[config.mk]
export PLATFORM = asap7
export DESIGN_NAME = auth_engine
export DESIGN_NICKNAME = d
export VERILOG_FILES = /design/src/rtl/atm_auth_pkg.sv /design/src/rtl/auth_db.sv /design/src/rtl/auth_engine.sv
export SDC_FILE = /design/constraint.sdc
export NUM_CORES = 1
export LEC_CHECK = 0
export ABC_AREA = 1
export CORE_MARGIN = 1
export CORE_UTILIZATION = 45
export CORNER = BC
export CTS_CLUSTER_DIAMETER = 15
export DETAILED_ROUTE_END_ITERATION = 6
export DONT_BUFFER_PORTS = 1
export GPL_TIMING_DRIVEN = 0
export PLACE_DENSITY = 0.73
export SLEW_MARGIN = 25
export SYNTH_ARGS = -nofsm -noshare
export SYNTH_HDL_FRONTEND = slang
export SYNTH_HIERARCHICAL = 1
export SYNTH_MINIMUM_KEEP_SIZE = 0
export SYNTH_SLANG_ARGS = --single-unit
[constraint.sdc]
# times in ps, capacitances in fF
create_clock -name clk -period 590 [get_ports clk]
set_clock_uncertainty 5 [all_clocks]
set_input_delay 29.5 -clock clk [delete_from_list [all_inputs] [get_ports clk]]
set_output_delay 29.5 -clock clk [all_outputs]
set_load 1 [all_outputs]
[src/rtl/atm_auth_pkg.sv]
// Shared types for the ATM account authenticator: request ops, response codes
// and the engine's FSM states.
package atm_auth_pkg;

   typedef enum logic [1:0] {
      OP_AUTH   = 2'd0,
      OP_CHPIN  = 2'd1,
      OP_UNLOCK = 2'd2,
      OP_RSVD   = 2'd3
   } op_e;

   typedef enum logic [2:0] {
      ST_OK        = 3'd0,
      ST_NOT_FOUND = 3'd1,
      ST_BAD_PIN   = 3'd2,
      ST_LOCKED    = 3'd3,
      ST_SAME_PIN  = 3'd4,
      ST_BAD_OP    = 3'd5
   } status_e;

   typedef enum logic [1:0] {
      IDLE  = 2'd0,
      SCAN  = 2'd1,
      CHECK = 2'd2,
      RESP  = 2'd3
   } auth_state_e;

   // Width of a failed-attempt counter that can hold 0..max_tries.
   function automatic int tries_width(input int max_tries);
      return $clog2(max_tries + 1);
   endfunction

endpackage

[src/rtl/auth_db.sv]
// Account/PIN entry array: one load port, one combinational read port and one
// update port for PIN rewrite and failed-attempt/lock bookkeeping.
module auth_db #(
   parameter int NUM_ACCOUNTS = 10,
   parameter int ACC_W        = 11,
   parameter int PIN_W        = 16,
   parameter int TRY_W        = 2,
   parameter int IDX_W        = 4
) (
   input  logic             clk,
   input  logic             rst_n,
   input  logic             wr_en_i,
   input  logic [IDX_W-1:0] wr_idx_i,
   input  logic [ACC_W-1:0] wr_acc_i,
   input  logic [PIN_W-1:0] wr_pin_i,
   input  logic [IDX_W-1:0] rd_idx_i,
   output logic             rd_valid_o,
   output logic [ACC_W-1:0] rd_acc_o,
   output logic [PIN_W-1:0] rd_pin_o,
   output logic [TRY_W-1:0] rd_tries_o,
   output logic             rd_locked_o,
   input  logic             upd_en_i,
   input  logic [IDX_W-1:0] upd_idx_i,
   input  logic             upd_pin_we_i,
   input  logic [PIN_W-1:0] upd_pin_i,
   input  logic [TRY_W-1:0] upd_tries_i,
   input  logic             upd_locked_i
);

   logic [NUM_ACCOUNTS-1:0] valid_q;
   logic [NUM_ACCOUNTS-1:0] locked_q;
   logic [TRY_W-1:0]        tries_q [NUM_ACCOUNTS];
   logic [ACC_W-1:0]        acc_q   [NUM_ACCOUNTS];
   logic [PIN_W-1:0]        pin_q   [NUM_ACCOUNTS];
   logic                    wr_ok;

   assign wr_ok = wr_en_i && (32'(wr_idx_i) < NUM_ACCOUNTS);

   // Flags are reset; a load always wins over an update to the same entry.
   always_ff @(posedge clk or negedge rst_n) begin
      if (!rst_n) begin
         valid_q  <= '0;
         locked_q <= '0;
         for (int i = 0; i < NUM_ACCOUNTS; i++) begin
            tries_q[i] <= '0;
         end
      end else if (wr_ok) begin
         valid_q[wr_idx_i]  <= 1'b1;
         locked_q[wr_idx_i] <= 1'b0;
         tries_q[wr_idx_i]  <= '0;
      end else if (upd_en_i) begin
         locked_q[upd_idx_i] <= upd_locked_i;
         tries_q[upd_idx_i]  <= upd_tries_i;
      end
   end

   // Account numbers and PINs carry no reset; valid_q qualifies them.
   always_ff @(posedge clk) begin
      if (wr_ok) begin
         acc_q[wr_idx_i] <= wr_acc_i;
         pin_q[wr_idx_i] <= wr_pin_i;
      end else if (upd_en_i && upd_pin_we_i) begin
         pin_q[upd_idx_i] <= upd_pin_i;
      end
   end

   assign rd_valid_o  = valid_q[rd_idx_i];
   assign rd_acc_o    = acc_q[rd_idx_i];
   assign rd_pin_o    = pin_q[rd_idx_i];
   assign rd_tries_o  = tries_q[rd_idx_i];
   assign rd_locked_o = locked_q[rd_idx_i];

endmodule

[src/rtl/auth_engine.sv]
// Sequential account authenticator: accepts one request at a time, scans the
// database one entry per cycle, applies the PIN/lockout rules, pulses a response.
module auth_engine
   import atm_auth_pkg::*;
#(
   parameter int NUM_ACCOUNTS = 10,
   parameter int ACC_W        = 11,
   parameter int PIN_W        = 16,
   parameter int MAX_TRIES    = 3,
   parameter int IDX_W        = $clog2(NUM_ACCOUNTS)
) (
   input  logic             clk,
   input  logic             rst_n,
   input  logic             req_valid,
   output logic             req_ready,
   input  logic [1:0]       req_op,
   input  logic [ACC_W-1:0] req_acc,
   input  logic [PIN_W-1:0] req_pin,
   input  logic [PIN_W-1:0] req_new_pin,
   output logic             rsp_valid,
   output logic [2:0]       rsp_status,
   output logic [IDX_W-1:0] rsp_index,
   input  logic             db_wr_en,
   input  logic [IDX_W-1:0] db_wr_idx,
   input  logic [ACC_W-1:0] db_wr_acc,
   input  logic [PIN_W-1:0] db_wr_pin
);

   localparam int               TRY_W     = tries_width(MAX_TRIES);
   localparam logic [TRY_W-1:0] TRIES_MAX = TRY_W'(MAX_TRIES);
   localparam logic [IDX_W-1:0] LAST_IDX  = IDX_W'(NUM_ACCOUNTS - 1);

   auth_state_e      state_q;
   op_e              op_q;
   logic [ACC_W-1:0] acc_q;
   logic [PIN_W-1:0] pin_q;
   logic [PIN_W-1:0] new_pin_q;
   logic [IDX_W-1:0] idx_q;
   logic             req_ready_q;
   logic             rsp_valid_q;
   status_e          rsp_status_q;
   logic [IDX_W-1:0] rsp_index_q;

   logic             hs;
   logic             db_valid;
   logic [ACC_W-1:0] db_acc;
   logic [PIN_W-1:0] db_pin;
   logic [TRY_W-1:0] db_tries;
   logic             db_locked;
   logic             hit;
   logic [TRY_W-1:0] tries_inc;

   status_e          status_d;
   logic [TRY_W-1:0] tries_d;
   logic             locked_d;
   logic             pin_we_d;

   assign hs  = req_valid && req_ready_q;
   assign hit = db_valid && (db_acc == acc_q);

   auth_db #(
      .NUM_ACCOUNTS (NUM_ACCOUNTS),
      .ACC_W        (ACC_W),
      .PIN_W        (PIN_W),
      .TRY_W        (TRY_W),
      .IDX_W        (IDX_W)
   ) u_db (
      .clk          (clk),
      .rst_n        (rst_n),
      .wr_en_i      (db_wr_en && req_ready_q),
      .wr_idx_i     (db_wr_idx),
      .wr_acc_i     (db_wr_acc),
      .wr_pin_i     (db_wr_pin),
      .rd_idx_i     (idx_q),
      .rd_valid_o   (db_valid),
      .rd_acc_o     (db_acc),
      .rd_pin_o     (db_pin),
      .rd_tries_o   (db_tries),
      .rd_locked_o  (db_locked),
      .upd_en_i     (state_q == CHECK),
      .upd_idx_i    (idx_q),
      .upd_pin_we_i (pin_we_d),
      .upd_pin_i    (new_pin_q),
      .upd_tries_i  (tries_d),
      .upd_locked_i (locked_d)
   );

   // Request fields are only meaningful after a handshake, so they carry no reset.
   always_ff @(posedge clk) begin
      if (hs) begin
         op_q      <= op_e'(req_op);
         acc_q     <= req_acc;
         pin_q     <= req_pin;
         new_pin_q <= req_new_pin;
      end
   end

   assign tries_inc = (db_tries >= TRIES_MAX) ? TRIES_MAX : db_tries + 1'b1;

   // Rule chain for the matched entry; first applicable rule decides.
   always_comb begin
      status_d = ST_OK;
      tries_d  = db_tries;
      locked_d = db_locked;
      pin_we_d = 1'b0;
      if (op_q == OP_UNLOCK) begin
         tries_d  = '0;
         locked_d = 1'b0;
      end else if (db_locked) begin
         status_d = ST_LOCKED;
      end else if (db_pin != pin_q) begin
         status_d = ST_BAD_PIN;
         tries_d  = tries_inc;
         locked_d = (tries_inc == TRIES_MAX);
      end else if ((op_q == OP_CHPIN) && (new_pin_q == db_pin)) begin
         status_d = ST_SAME_PIN;
         tries_d  = '0;
      end else begin
         tries_d  = '0;
         pin_we_d = (op_q == OP_CHPIN);
      end
   end

   always_ff @(posedge clk or negedge rst_n) begin
      if (!rst_n) begin
         state_q      <= IDLE;
         idx_q        <= '0;
         req_ready_q  <= 1'b1;
         rsp_valid_q  <= 1'b0;
         rsp_status_q <= ST_OK;
         rsp_index_q  <= '0;
      end else begin
         case (state_q)
            IDLE: begin
               if (req_valid) begin
                  req_ready_q <= 1'b0;
                  idx_q       <= '0;
                  if (req_op == OP_RSVD) begin
                     state_q      <= RESP;
                     rsp_status_q <= ST_BAD_OP;
                     rsp_index_q  <= '0;
                  end else begin
                     state_q <= SCAN;
                  end
               end
            end
            SCAN: begin
               if (hit) begin
                  state_q <= CHECK;
               end else if (idx_q == LAST_IDX) begin
                  state_q      <= RESP;
                  rsp_valid_q  <= 1'b1;
                  rsp_status_q <= ST_NOT_FOUND;
                  rsp_index_q  <= '0;
               end else begin
                  idx_q <= idx_q + 1'b1;
               end
            end
            CHECK: begin
               state_q      <= RESP;
               rsp_valid_q  <= 1'b1;
               rsp_status_q <= status_d;
               rsp_index_q  <= idx_q;
            end
            RESP: begin
               // Reserved ops enter RESP with the pulse still pending.
               if (rsp_valid_q) begin
                  rsp_valid_q <= 1'b0;
                  req_ready_q <= 1'b1;
                  state_q     <= IDLE;
               end else begin
                  rsp_valid_q <= 1'b1;
               end
            end
            default: state_q <= IDLE;
         endcase
      end
   end

   assign req_ready  = req_ready_q;
   assign rsp_valid  = rsp_valid_q;
   assign rsp_status = rsp_status_q;
   assign rsp_index  = rsp_index_q;

endmodule

==> flow_summary.json, run 1 <==
{
  "io_buffers": 0,
  "clkPwrFrac_pct": 13.1,
  "syn-cell-area_um2": 310.9,
  "cts-root-buf": "BUFx8",
  "coreArea_um2": 687.3,
  "final_core_util_pct": 50.94,
  "syn_inst": 2451,
  "clock.fmax_mhz": 1736,
  "gp_congestion": 0.5973,
  "drc": 0,
  "initial_utilization_pct": 45.24,
  "synth_top_area_share_pct": 29.54,
  "ir_worst_vdd_mv": 6.135,
  "grt_pass1_wl_mm": 12.09,
  "cts_sinks": 370,
  "p_int_mw": 3.429,
  "layout-drive-gt1-share_pct": 24.66,
  "cts_tree": "done",
  "synth.avg_cell_area_um2": 0.1269,
  "min_from": "db_wr_acc[8]",
  "critPathArrivalTime_ps": 629,
  "core.rowCount": 97,
  "synth_cell_types": 38,
  "grt_max_degree": 49,
  "drt_first_pass_iters": 6,
  "switching_power_mw": 2.286,
  "synth_area_leaders": "DFFHQNx1, AO21x1, DFFASRHQNx1",
  "fin_area_um2": 350.1,
  "finalCritPeriodShare_pct": 97.62,
  "die_h_um": 28.29,
  "final_nets": 2892,
  "grt_usage_pct": 11.98,
  "async_flop_share_pct": 14.86,
  "n_fill_cell": 3213,
  "ant_nets": 0,
  "r2r_cells": 24,
  "finalMaxSlewViolations": 0,
  "worst_ep_required_time_ps": 643,
  "dp.cells": 2747,
  "cap_violations": 0,
  "min_to": "u_db/acc_q[0][8]$_DFFE_PP_",
  "place_ws_ps": -5.058,
  "register_area_um2": 112.7,
  "drt-total-wl_mm": 8.129,
  "powerDensity_nw_per_um2": 16330,
  "die_area_um2": 800.0,
  "path_clk_slew_ps": 19,
  "io_pins": 89,
  "r2r-end": "u_db/pin_q[7][13]$_DFFE_PP_",
  "dpl-instance-area_um2": 320.3,
  "synth_flop_cell": "DFFHQNx1",
  "syn_to_final_growth_pct": 12.61,
  "hold_depth": 4,
  "relSlewSlack_pct": 46.48,
  "cp_max_fo": 10,
  "ff2ff_setup_slack_ps": 14,
  "setup_viol": 0,
  "mostFrequentLayoutCells": "AO21x1, BUFx2, DFFHQNx1",
  "pwr-share-comb_pct": 54.1,
  "clk_latency_ps": 75,
  "r2r_start": "idx_q[0]$_DFFE_PN0P_",
  "finalPower_mw": 5.716,
  "worst_pin_slew_ps": 171.3,
  "insertedDiodeCount": 0,
  "seq_area_frac_synth_pct": 36.25,
  "overflow": 0,
  "crit_path_start_kind": "flop",
  "hp-class": "in2reg",
  "wl_per_cell_um": 2.649,
  "hold_viol": 0,
  "htreeDepth": 1,
  "p_leak_nw": 199.8,
  "ys_seq_elements": 370,
  "yosysTopAreaCell": "DFFHQNx1",
  "multi_input_area_um2": 170.9,
  "rsz0062_at_grt": "false",
  "dpl.hpwl_mm": 5.887,
  "setup_ws_ps": 14.07,
  "status": "completed",
  "die_w_um": 28.29,
  "mostFrequentLayoutCell": "AO21x1",
  "swShare_pct": 40.00,
  "p_seq_share_pct": 32.8,
  "layout_min_cycle_time_ps": 575.9,
  "fin_cells": 3069,
  "drt_first_iter_violations": 498,
  "yosys_warnings": 33,
  "end_kind": "flop",
  "numCtsBuffers": 21,
  "grt_pass1_vias": 21129,
  "routed_via_density": 7.639,
  "cts_buffer_depth": 3,
  "vias": 23443,
  "path_class": "reg2reg"
}
-- synthesized netlist by cell type (all sizes together) (2+ instances only) --
library cell	count
NAND2	210
OAI22	4
OR4	7
AND2	61
XNOR2	11
NOR2	222
AND3	64
XOR2	37
NOR3	72
OAI21	151
INV	242
TIEHI	2
AOI22	34
OR2	6
OR5	7
AOI211	4
OA21	36
AND4	8
NAND3	103
AOI21	74
DFFASRHQN	55
AO32	2
BUF	199
DFFHQN	315
AO21	522
-- worst max-delay path, stage by stage (launching register included) --
cell and delay [ps]:
DFFASRHQNx1 43, BUFx6f 18, INVx2 16, BUFx2 30
BUFx2 32, BUFx2 36, AO21x1 20, AND3x1 20
OAI21x1 19, XOR2x2 33, AND4x1 25, NAND2x1 8
NOR2x1 14, NAND3x1 10, NOR2x1 16, NAND2x1 18
AOI21x1 17, BUFx6f 18, BUFx3 22, BUFx2 26
AND2x2 17, AO21x1 12, BUFx3 25, NOR3x1 20
NOR2x1 10
-- worst max-delay path by stage --
stage / startpoint / endpoint / slack [ps] / depth (start not counted)
after floorplan: idx_q[1]$_DFFE_PN0P_ / u_db/pin_q[8][10]$_DFFE_PP_ / 81 / 24
after global placement: idx_q[1]$_DFFE_PN0P_ / u_db/pin_q[3][12]$_DFFE_PP_ / -1 / 25
after detailed placement: idx_q[1]$_DFFE_PN0P_ / u_db/pin_q[3][7]$_DFFE_PP_ / -5 / 25
after CTS: idx_q[1]$_DFFE_PN0P_ / u_db/pin_q[7][7]$_DFFE_PP_ / 3 / 25
after global routing: idx_q[0]$_DFFE_PN0P_ / u_db/pin_q[7][13]$_DFFE_PP_ / 4 / 24
final: idx_q[0]$_DFFE_PN0P_ / u_db/pin_q[7][13]$_DFFE_PP_ / 14 / 24
-- power by group through the flow --
| stage | sequential [mW] | combinational, mW | clock [mW] |
|---|---|---|---|
| 2_1_floorplan | 1.87 | 2.54 | 0 |
| 3_3_place_gp | 1.90 | 2.88 | 0 |
| 3_5_place_dp | 1.90 | 2.91 | 0 |
| 4_1_cts | 1.87 | 3.05 | 0.750 |
| 5_1_grt | 1.89 | 3.19 | 0.776 |
| 6_report | 1.87 | 3.09 | 0.751 |
-- flip-flops by register name, indices dropped and copies added (netlist names), 3 cells and up --
register / cells
pin_q: 16
rsp_status: 3
new_pin_q: 16
u_db/pin_q: 160
rsp_index: 4
u_db/acc_q: 110
u_db/tries_q: 20
acc_q: 11
idx_q: 4
u_db/valid_q: 10
u_db/locked_q: 10
-- cell type report --
| class | count | area share (%) |
|---|---|---|
| Multi-Input combinational cell | 1638 | 48.81 |
| Sequential cell | 370 | 32.19 |
| Timing Repair Buffer | 286 | 5.980 |
| Buffer | 198 | 4.681 |
| Inverter | 242 | 3.115 |
| Clock buffer | 32 | 2.365 |
| Tap cell | 243 | 2.024 |
| Tie cell | 55 | 0.6871 |
| Clock inverter | 5 | 0.1458 |
-- per-stage QoR --
step	TNS, ps	hold slack, ps
final	0	2.122
after global placement	-18.39	8.976
after detailed placement	-184.7	8.888
after global routing	0	0.8639
after floorplan	0	-1.292
after CTS	0	0.03703
-- what timing repair did --
item / CTS / global route
hold buffers: 284 / 0
setup endpoints to repair: 126 / 154
resized for setup: 0 / 7
hold endpoints to repair: 362 / 0
cloned: 0 / 0
setup buffers: 1 / 1
-- logic make-up (layout without fill, tap and decap cells) --
logic type	count (synthesis)	after routing	share of synthesized area [%]
AO/OA/AOI/OAI	830	830	26.58
other	2	55	0.02814
AND/OR/NAND/NOR	760	760	25.89
buffers and inverters	441	763	8.760
XOR/XNOR	48	48	2.495
flip-flops	370	370	36.25
-- per-layer routing --
| layer | up-vias | global-route usage, % | wire length [um] |
|---|---|---|---|
| M7 | - | 0 | 0 |
| M6 | 0 | 0 | 0 |
| M5 | 0 | 1.805 | 154 |
| M4 | 125 | 2.829 | 1069 |
| M3 | 1745 | 24.94 | 3995 |
| M2 | 12818 | 28.51 | 2909 |
| M1 | 8755 | - | - |
(Power assumes the default switching activity.)
==> run 2: changes to the inputs <==
--- a/config.mk
+++ b/config.mk
@@ -6,14 +6,16 @@
 export NUM_CORES = 1
 export LEC_CHECK = 0
 export ABC_AREA = 1
+export CORE_ASPECT_RATIO = 1.4
 export CORE_MARGIN = 1
-export CORE_UTILIZATION = 45
+export CORE_UTILIZATION = 40
 export CORNER = BC
 export CTS_CLUSTER_DIAMETER = 15
 export DETAILED_ROUTE_END_ITERATION = 6
 export DONT_BUFFER_PORTS = 1
 export GPL_TIMING_DRIVEN = 0
-export PLACE_DENSITY = 0.73
+export HOLD_SLACK_MARGIN = 5.0
+export PLACE_DENSITY = 0.68
 export SLEW_MARGIN = 25
 export SYNTH_ARGS = -nofsm -noshare
 export SYNTH_HDL_FRONTEND = slang
==> run 2 against run 1 <==
Final cell count increased by 0.33%; combinational power increased by 2%; worst hold slack improved by 8.0 ps; design area about the same; utilization decreased by 5.3 points; sequential share of layout area about the same; largest cell class unchanged; worst setup slack improved by 1.6 ps; count of clock-buffer cells in the layout decreased by 1; fmax increased by 0.28%; non-clock buffer count increased by 15; via count decreased by 0.78%; sequential cell count unchanged.
==> flow_summary.json, run 2 (synthesized netlist as in run 1, its figures left out) <==
{
  "grt_usage_pct": 11.31,
  "layout-drive-gt1-share_pct": 24.99,
  "cp_cell_sequence": "BUFx6f, INVx2, BUFx2, BUFx2, BUFx2, AO21x1, AO21x1, OAI21x1, XOR2x2, AND4x1, NAND2x1, NOR2x1, NAND3x1, NOR2x1, NAND2x1, AOI21x1, BUFx6f, BUFx3, BUFx2, AND2x2, AO21x1, BUFx3, NOR3x1, NOR2x1",
  "ff2ff_setup_slack_ps": 16,
  "syn_to_final_growth_pct": 12.58,
  "cts-root-buf": "BUFx8",
  "fin_area_um2": 350.0,
  "cp_max_fo": 10,
  "finalMaxSlewViolations": 0,
  "critPathArrivalTime_ps": 626,
  "gp_congestion": 0.6168,
  "p_leak_nw": 199.4,
  "cts_tree": "done",
  "routed_via_density": 7.554,
  "hp-class": "in2reg",
  "setup_viol": 0,
  "grt_max_degree": 39,
  "cts_sinks": 370,
  "clock.fmax_mhz": 1741,
  "rsz0062_at_grt": "false",
  "final_nets": 2905,
  "vias": 23259,
  "wl_m3_mm": 4.835,
  "insertedDiodeCount": 0,
  "hold_viol": 0,
  "status": "completed",
  "slowest_delay_ps": 43,
  "finalCritPeriodShare_pct": 97.34,
  "mostFrequentLayoutCell": "AO21x1",
  "path_clk_slew_ps": 17,
  "route.m4.wl_um": 646,
  "crit_path_start_kind": "flop",
  "reg_top3": "u_db/pin_q (160), u_db/acc_q (110), u_db/tries_q (20)",
  "crit_path_top_delay_cell": "DFFASRHQNx1",
  "relSlewSlack_pct": 52.05,
  "clk_latency_ps": 71,
  "worst_ep_required_time_ps": 641,
  "finalPower_mw": 5.697,
  "top_register": "u_db/pin_q",
  "powerDensity_nw_per_um2": 16280,
  "grt_pass1_wl_mm": 12.48,
  "layout_min_cycle_time_ps": 574.3,
  "numCtsBuffers": 19,
  "grt_pass1_vias": 21966,
  "die_area_um2": 894.3,
  "dpl-instance-area_um2": 320.3,
  "drt_first_iter_violations": 428,
  "drt-total-wl_mm": 8.571,
  "die_h_um": 34.99,
  "worst_pin_slew_ps": 153.4,
  "overflow": 0,
  "cts_buffer_depth": 3,
  "initial_utilization_pct": 40.51,
  "path_class": "reg2reg",
  "die_w_um": 25.56,
  "cap_violations": 0,
  "ant_nets": 0,
  "htreeDepth": 1,
  "crit_top_cell": "BUFx2",
  "fin_setup_tns_ps": 0,
  "io_buffers": 0,
  "core.rowCount": 121,
  "io_pins": 89,
  "wl_per_cell_um": 2.784,
  "mostFrequentLayoutCells": "AO21x1, BUFx2, DFFHQNx1",
  "largest_register_ffs": 160,
  "whs_ps": 10.13,
  "drc": 0,
  "dpl.hpwl_mm": 6.365,
  "end_kind": "flop",
  "drt_first_pass_iters": 4,
  "setup_ws_ps": 15.69,
  "place_ws_ps": -14.28,
  "ir_worst_vdd_mv": 4.694,
  "wl_m2_mm": 2.646,
  "coreArea_um2": 767.4
}
run 2: changes by cell type in the layout (fill, tap and decap cells not counted), sizes merged:
| cell | before | now |
|---|---|---|
| BUF | 516 | 530 |
| INV | 247 | 244 |
run 2: stage by stage:
stage | utilization [%] | cells
finish | 45.61 | 3079
global placement | 41.74 | 2746
global route | 45.61 | 3079
CTS | 45.53 | 3073
floorplan | - | 2504
detailed placement | 41.74 | 2746
run 2: worst max-delay path: cells and delay by family (launching register included):
family                    cells  cell delay (ps)
AOI/OAI and AO/OA             5               91
and+or+nand+nor               9              134
buffers and inverters         9              222
xor gates and xnor gates      1               35
DFF                           1               43
run 2: final timing paths:
| kind | depth (start not counted) | endpoint | from |
|---|---|---|---|
| worst max register to register | 24 | u_db/pin_q[6][6]$_DFFE_PP_ | idx_q[0]$_DFFE_PN0P_ |
| worst min register to register | 1 | u_db/valid_q[0]$_DFFE_PN0P_ | u_db/valid_q[0]$_DFFE_PN0P_ |
| worst min-delay path | 4 | u_db/acc_q[4][4]$_DFFE_PP_ | db_wr_acc[4] |
| worst max-delay path | 24 | u_db/pin_q[6][6]$_DFFE_PP_ | idx_q[0]$_DFFE_PN0P_ |
| max in group asynchronous | 5 | u_db/locked_q[8]$_DFFE_PN0P_ | rst_n |
| min in group asynchronous | 4 | u_db/tries_q[10]$_DFFE_PN0P_ | rst_n |
run 2: cell type report:
| class | count | area (um2) |
|---|---|---|
| tie | 55 | 2.406 |
| multi-input combinational | 1638 | 171.0 |
| inverter | 242 | 10.91 |
| fill | 3634 | 417.4 |
| buffer | 198 | 16.33 |
| clock buffer | 31 | 7.319 |
| clock inverter | 2 | 0.1604 |
| sequential | 370 | 112.7 |
| timing repair buffer | 301 | 22.12 |
| tap | 242 | 7.057 |
run 2: per-layer routing:
layer | global-route usage [%] | share of wire [%] | vias to the layer above
M7 | 0 | 0 | -
M2 | 21.73 | 31 | 12962
M5 | 3.874 | 5.2 | 2
M1 | - | - | 8777
M6 | 0 | 0 | 2
M4 | 1.493 | 7.5 | 222
M3 | 27.12 | 56 | 1294
run 2: what timing repair did:
action / 4_1_cts / 5_1_grt
hold endpoints to repair: 379 / 0
setup buffers: 1 / 7
endpoints found under the setup margin: 154 / 153
pin swaps: 0 / 2
hold buffers: 293 / 0
resized for setup: 2 / 4
run 2: power breakdown:
group | switching [mW] | internal [mW] | leakage (nW)
logic | 1.68 | 1.46 | 138
registers | 0.281 | 1.60 | 54.6
clock network | 0.335 | 0.343 | 7.20
total | 2.30 | 3.40 | 199
==> run 3: changes to the inputs <==
--- a/config.mk
+++ b/config.mk
@@ -16,6 +16,7 @@
 export GPL_TIMING_DRIVEN = 0
 export HOLD_SLACK_MARGIN = 5.0
 export PLACE_DENSITY = 0.68
+export REMOVE_ABC_BUFFERS = 1
 export SLEW_MARGIN = 25
 export SYNTH_ARGS = -nofsm -noshare
 export SYNTH_HDL_FRONTEND = slang
==> run 3 against run 2 <==
The flow now finishes with violations (negative setup slack); first-iteration DRC count shrank 21%; final cell count is essentially flat; via count grew 1.7%; total power grew 2.5%; sequential share of layout area shrank 1.3 points; critical endpoint is now u_db/pin_q[3][13]$_DFFE_PP_; largest cell class unchanged; largest power group unchanged.
==> flow_summary.json, run 3 (synthesized netlist as in run 1, its figures left out) <==
{
  "ff2ff_setup_slack_ps": -12,
  "path_clk_slew_ps": 15,
  "ant_nets": 0,
  "die_area_um2": 894.3,
  "dpl.hpwl_mm": 4.718,
  "powerDensity_nw_per_um2": 16030,
  "syn_to_final_growth_pct": 17.16,
  "m4_usage_pct": 1.750,
  "drc": 0,
  "layout-drive-gt1-share_pct": 26.41,
  "initial_utilization_pct": 40.51,
  "finalPower_mw": 5.840,
  "clock.fmax_mhz": 1660,
  "drt-total-wl_mm": 8.472,
  "finalMaxSlewViolations": 0,
  "cts_buffer_depth": 3,
  "path_buf_inv": 9,
  "die_h_um": 34.99,
  "finalCritPeriodShare_pct": 102.1,
  "crit_path_top_delay_cell": "DFFASRHQNx1",
  "worst_pin_slew_ps": 203.8,
  "cp_max_fo": 75,
  "grt_usage_pct": 10.76,
  "cts_sinks": 370,
  "numCtsBuffers": 21,
  "insertedDiodeCount": 0,
  "grt_busiest_layer": "M3",
  "end_kind": "flop",
  "final_nets": 2902,
  "critPathCapture": "u_db/pin_q[3][13]$_DFFE_PP_",
  "worst_ep_required_time_ps": 644,
  "top_register": "u_db/pin_q",
  "gp_congestion": 0.5506,
  "io_buffers": 0,
  "path_class": "reg2reg",
  "grt_pass1_vias": 21800,
  "critPathArrivalTime_ps": 657,
  "grt_max_degree": 82,
  "setup.worst_path.start": "idx_q[1]$_DFFE_PN0P_",
  "p_seq_share_pct": 32.0,
  "crit_path_start_kind": "flop",
  "io_pins": 89,
  "status": "finished, violations left",
  "drt_first_pass_iters": 4,
  "clkPwrFrac_pct": 12.5,
  "mostFrequentLayoutCell": "AO21x1",
  "coreArea_um2": 767.4,
  "pwr-share-comb_pct": 55.5,
  "setup_viol": 122,
  "swShare_pct": 39.47,
  "hold_depth": 4,
  "grt_pass1_wl_mm": 12.16,
  "dp.cells": 2573,
  "htreeDepth": 1,
  "r2r-end": "u_db/pin_q[3][13]$_DFFE_PP_",
  "wl_per_cell_um": 2.752,
  "ir_worst_vdd_mv": 4.698,
  "cp.depth": 26,
  "die_w_um": 25.56,
  "layout_min_cycle_time_ps": 602.3,
  "largest_register_ffs": 160,
  "drt_first_iter_violations": 340,
  "use_m2_pct": 22.47,
  "grt_use_m3_pct": 25.46,
  "cts-root-buf": "BUFx8",
  "setup_ws_ps": -12.25,
  "p_leak_nw": 218.8,
  "slowest_delay_ps": 43,
  "violations": "negative setup slack",
  "mostFrequentLayoutCells": "AO21x1, BUFx2, DFFHQNx1",
  "hp-class": "in2reg",
  "vias": 23653,
  "p_int_mw": 3.535,
  "reg_top3": "u_db/pin_q (160), u_db/acc_q (110), u_db/tries_q (20)",
  "r2r_cells": 26,
  "overflow": 0,
  "core.rowCount": 121,
  "hold_viol": 0,
  "switching_power_mw": 2.305,
  "routed_via_density": 7.685,
  "crit_family": "buffers and inverters",
  "clk_latency_ps": 75,
  "cts_tree": "done",
  "fin_cells": 3078,
  "cap_violations": 0,
  "relSlewSlack_pct": 36.32,
  "r2r_start": "idx_q[1]$_DFFE_PN0P_",
  "rsz0062_at_grt": "true"
}
run 3: tightest hold or removal path, delay by kind of cell:
| kind | cells | cell delay, ps |
|---|---|---|
| buffers and inverters | 1 | 11 |
| AND/OR/NAND/NOR | 2 | 19 |
| AO/OA/AOI/OAI | 1 | 31 |
run 3: per-layer routing:
layer  share of wire, %  up-vias  routed length [um]
M1                    -     8767                   -
M2                   33    13190                2808
M3                   55     1519                4677
M4                  9.2      169                 777
M5                  2.4        6                 207
M6                    0        2                   0
M7                    0        -                   0
run 3: final cells by class:
cell class / count / area [um2]
Clock buffer: 26 / 7.275
Clock inverter: 11 / 1.341
Fill cell: 3423 / 403.2
Inverter: 242 / 12.20
Multi-Input combinational cell: 1645 / 175.3
Sequential cell: 370 / 112.7
Tap cell: 242 / 7.057
Tie cell: 55 / 2.406
Timing Repair Buffer: 478 / 45.18
Timing Repair inverter: 9 / 0.7873
run 3: worst min path at each step:
stage / end / slack, ps / start
2_1_floorplan: req_ready$_DFFE_PN1P_ / -1 / rst_n
3_3_place_gp: rsp_status[1]$_DFFE_PN0P_ / 11 / rst_n
3_5_place_dp: rsp_status[1]$_DFFE_PN0P_ / 12 / rst_n
4_1_cts: new_pin_q[12]$_DFFE_PP_ / 5 / req_new_pin[12]
5_1_grt: new_pin_q[12]$_DFFE_PP_ / 6 / req_new_pin[12]
6_report: u_db/pin_q[6][10]$_DFFE_PP_ / 7 / db_wr_pin[10]
run 3: through the flow:
| stage | worst slack (ps) | instance area (um2) | hold WS [ps] | util (%) | TNS [ps] |
|---|---|---|---|---|---|
| final | -12.25 | 364.3 | 7.434 | 47.47 | -586.7 |
| after global routing | -10.40 | 364.3 | 6.084 | 47.47 | -713.4 |
| after CTS | 4.579 | 352.2 | 5.144 | 45.89 | 0 |
| after detailed placement | -329.8 | 312.5 | 12.23 | 40.73 | -43318 |
| after global placement | -1618 | 303.9 | 11.42 | 39.60 | -307390 |
| after floorplan | -910.0 | 296.9 | -1.292 | - | -168790 |
run 3: repair_timing:
item | 4_1_cts | 5_1_grt
gates resized for setup | 61 | 62
setup buffers | 46 | 71
hold buffers | 322 | 6
gates cloned | 13 | 11
pin swaps | 14 | 35
endpoints found under the setup margin | 160 | 160
endpoints found under the hold margin | 295 | 22
run 3: power groups by stage:
stage	registers (mW)	clock network, mW	logic, mW
floorplan	1.87	0	2.50
global placement	1.89	0	2.77
finish	1.87	0.727	3.24
CTS	1.87	0.729	3.09
detailed placement	1.90	0	2.85
global route	1.89	0.755	3.35
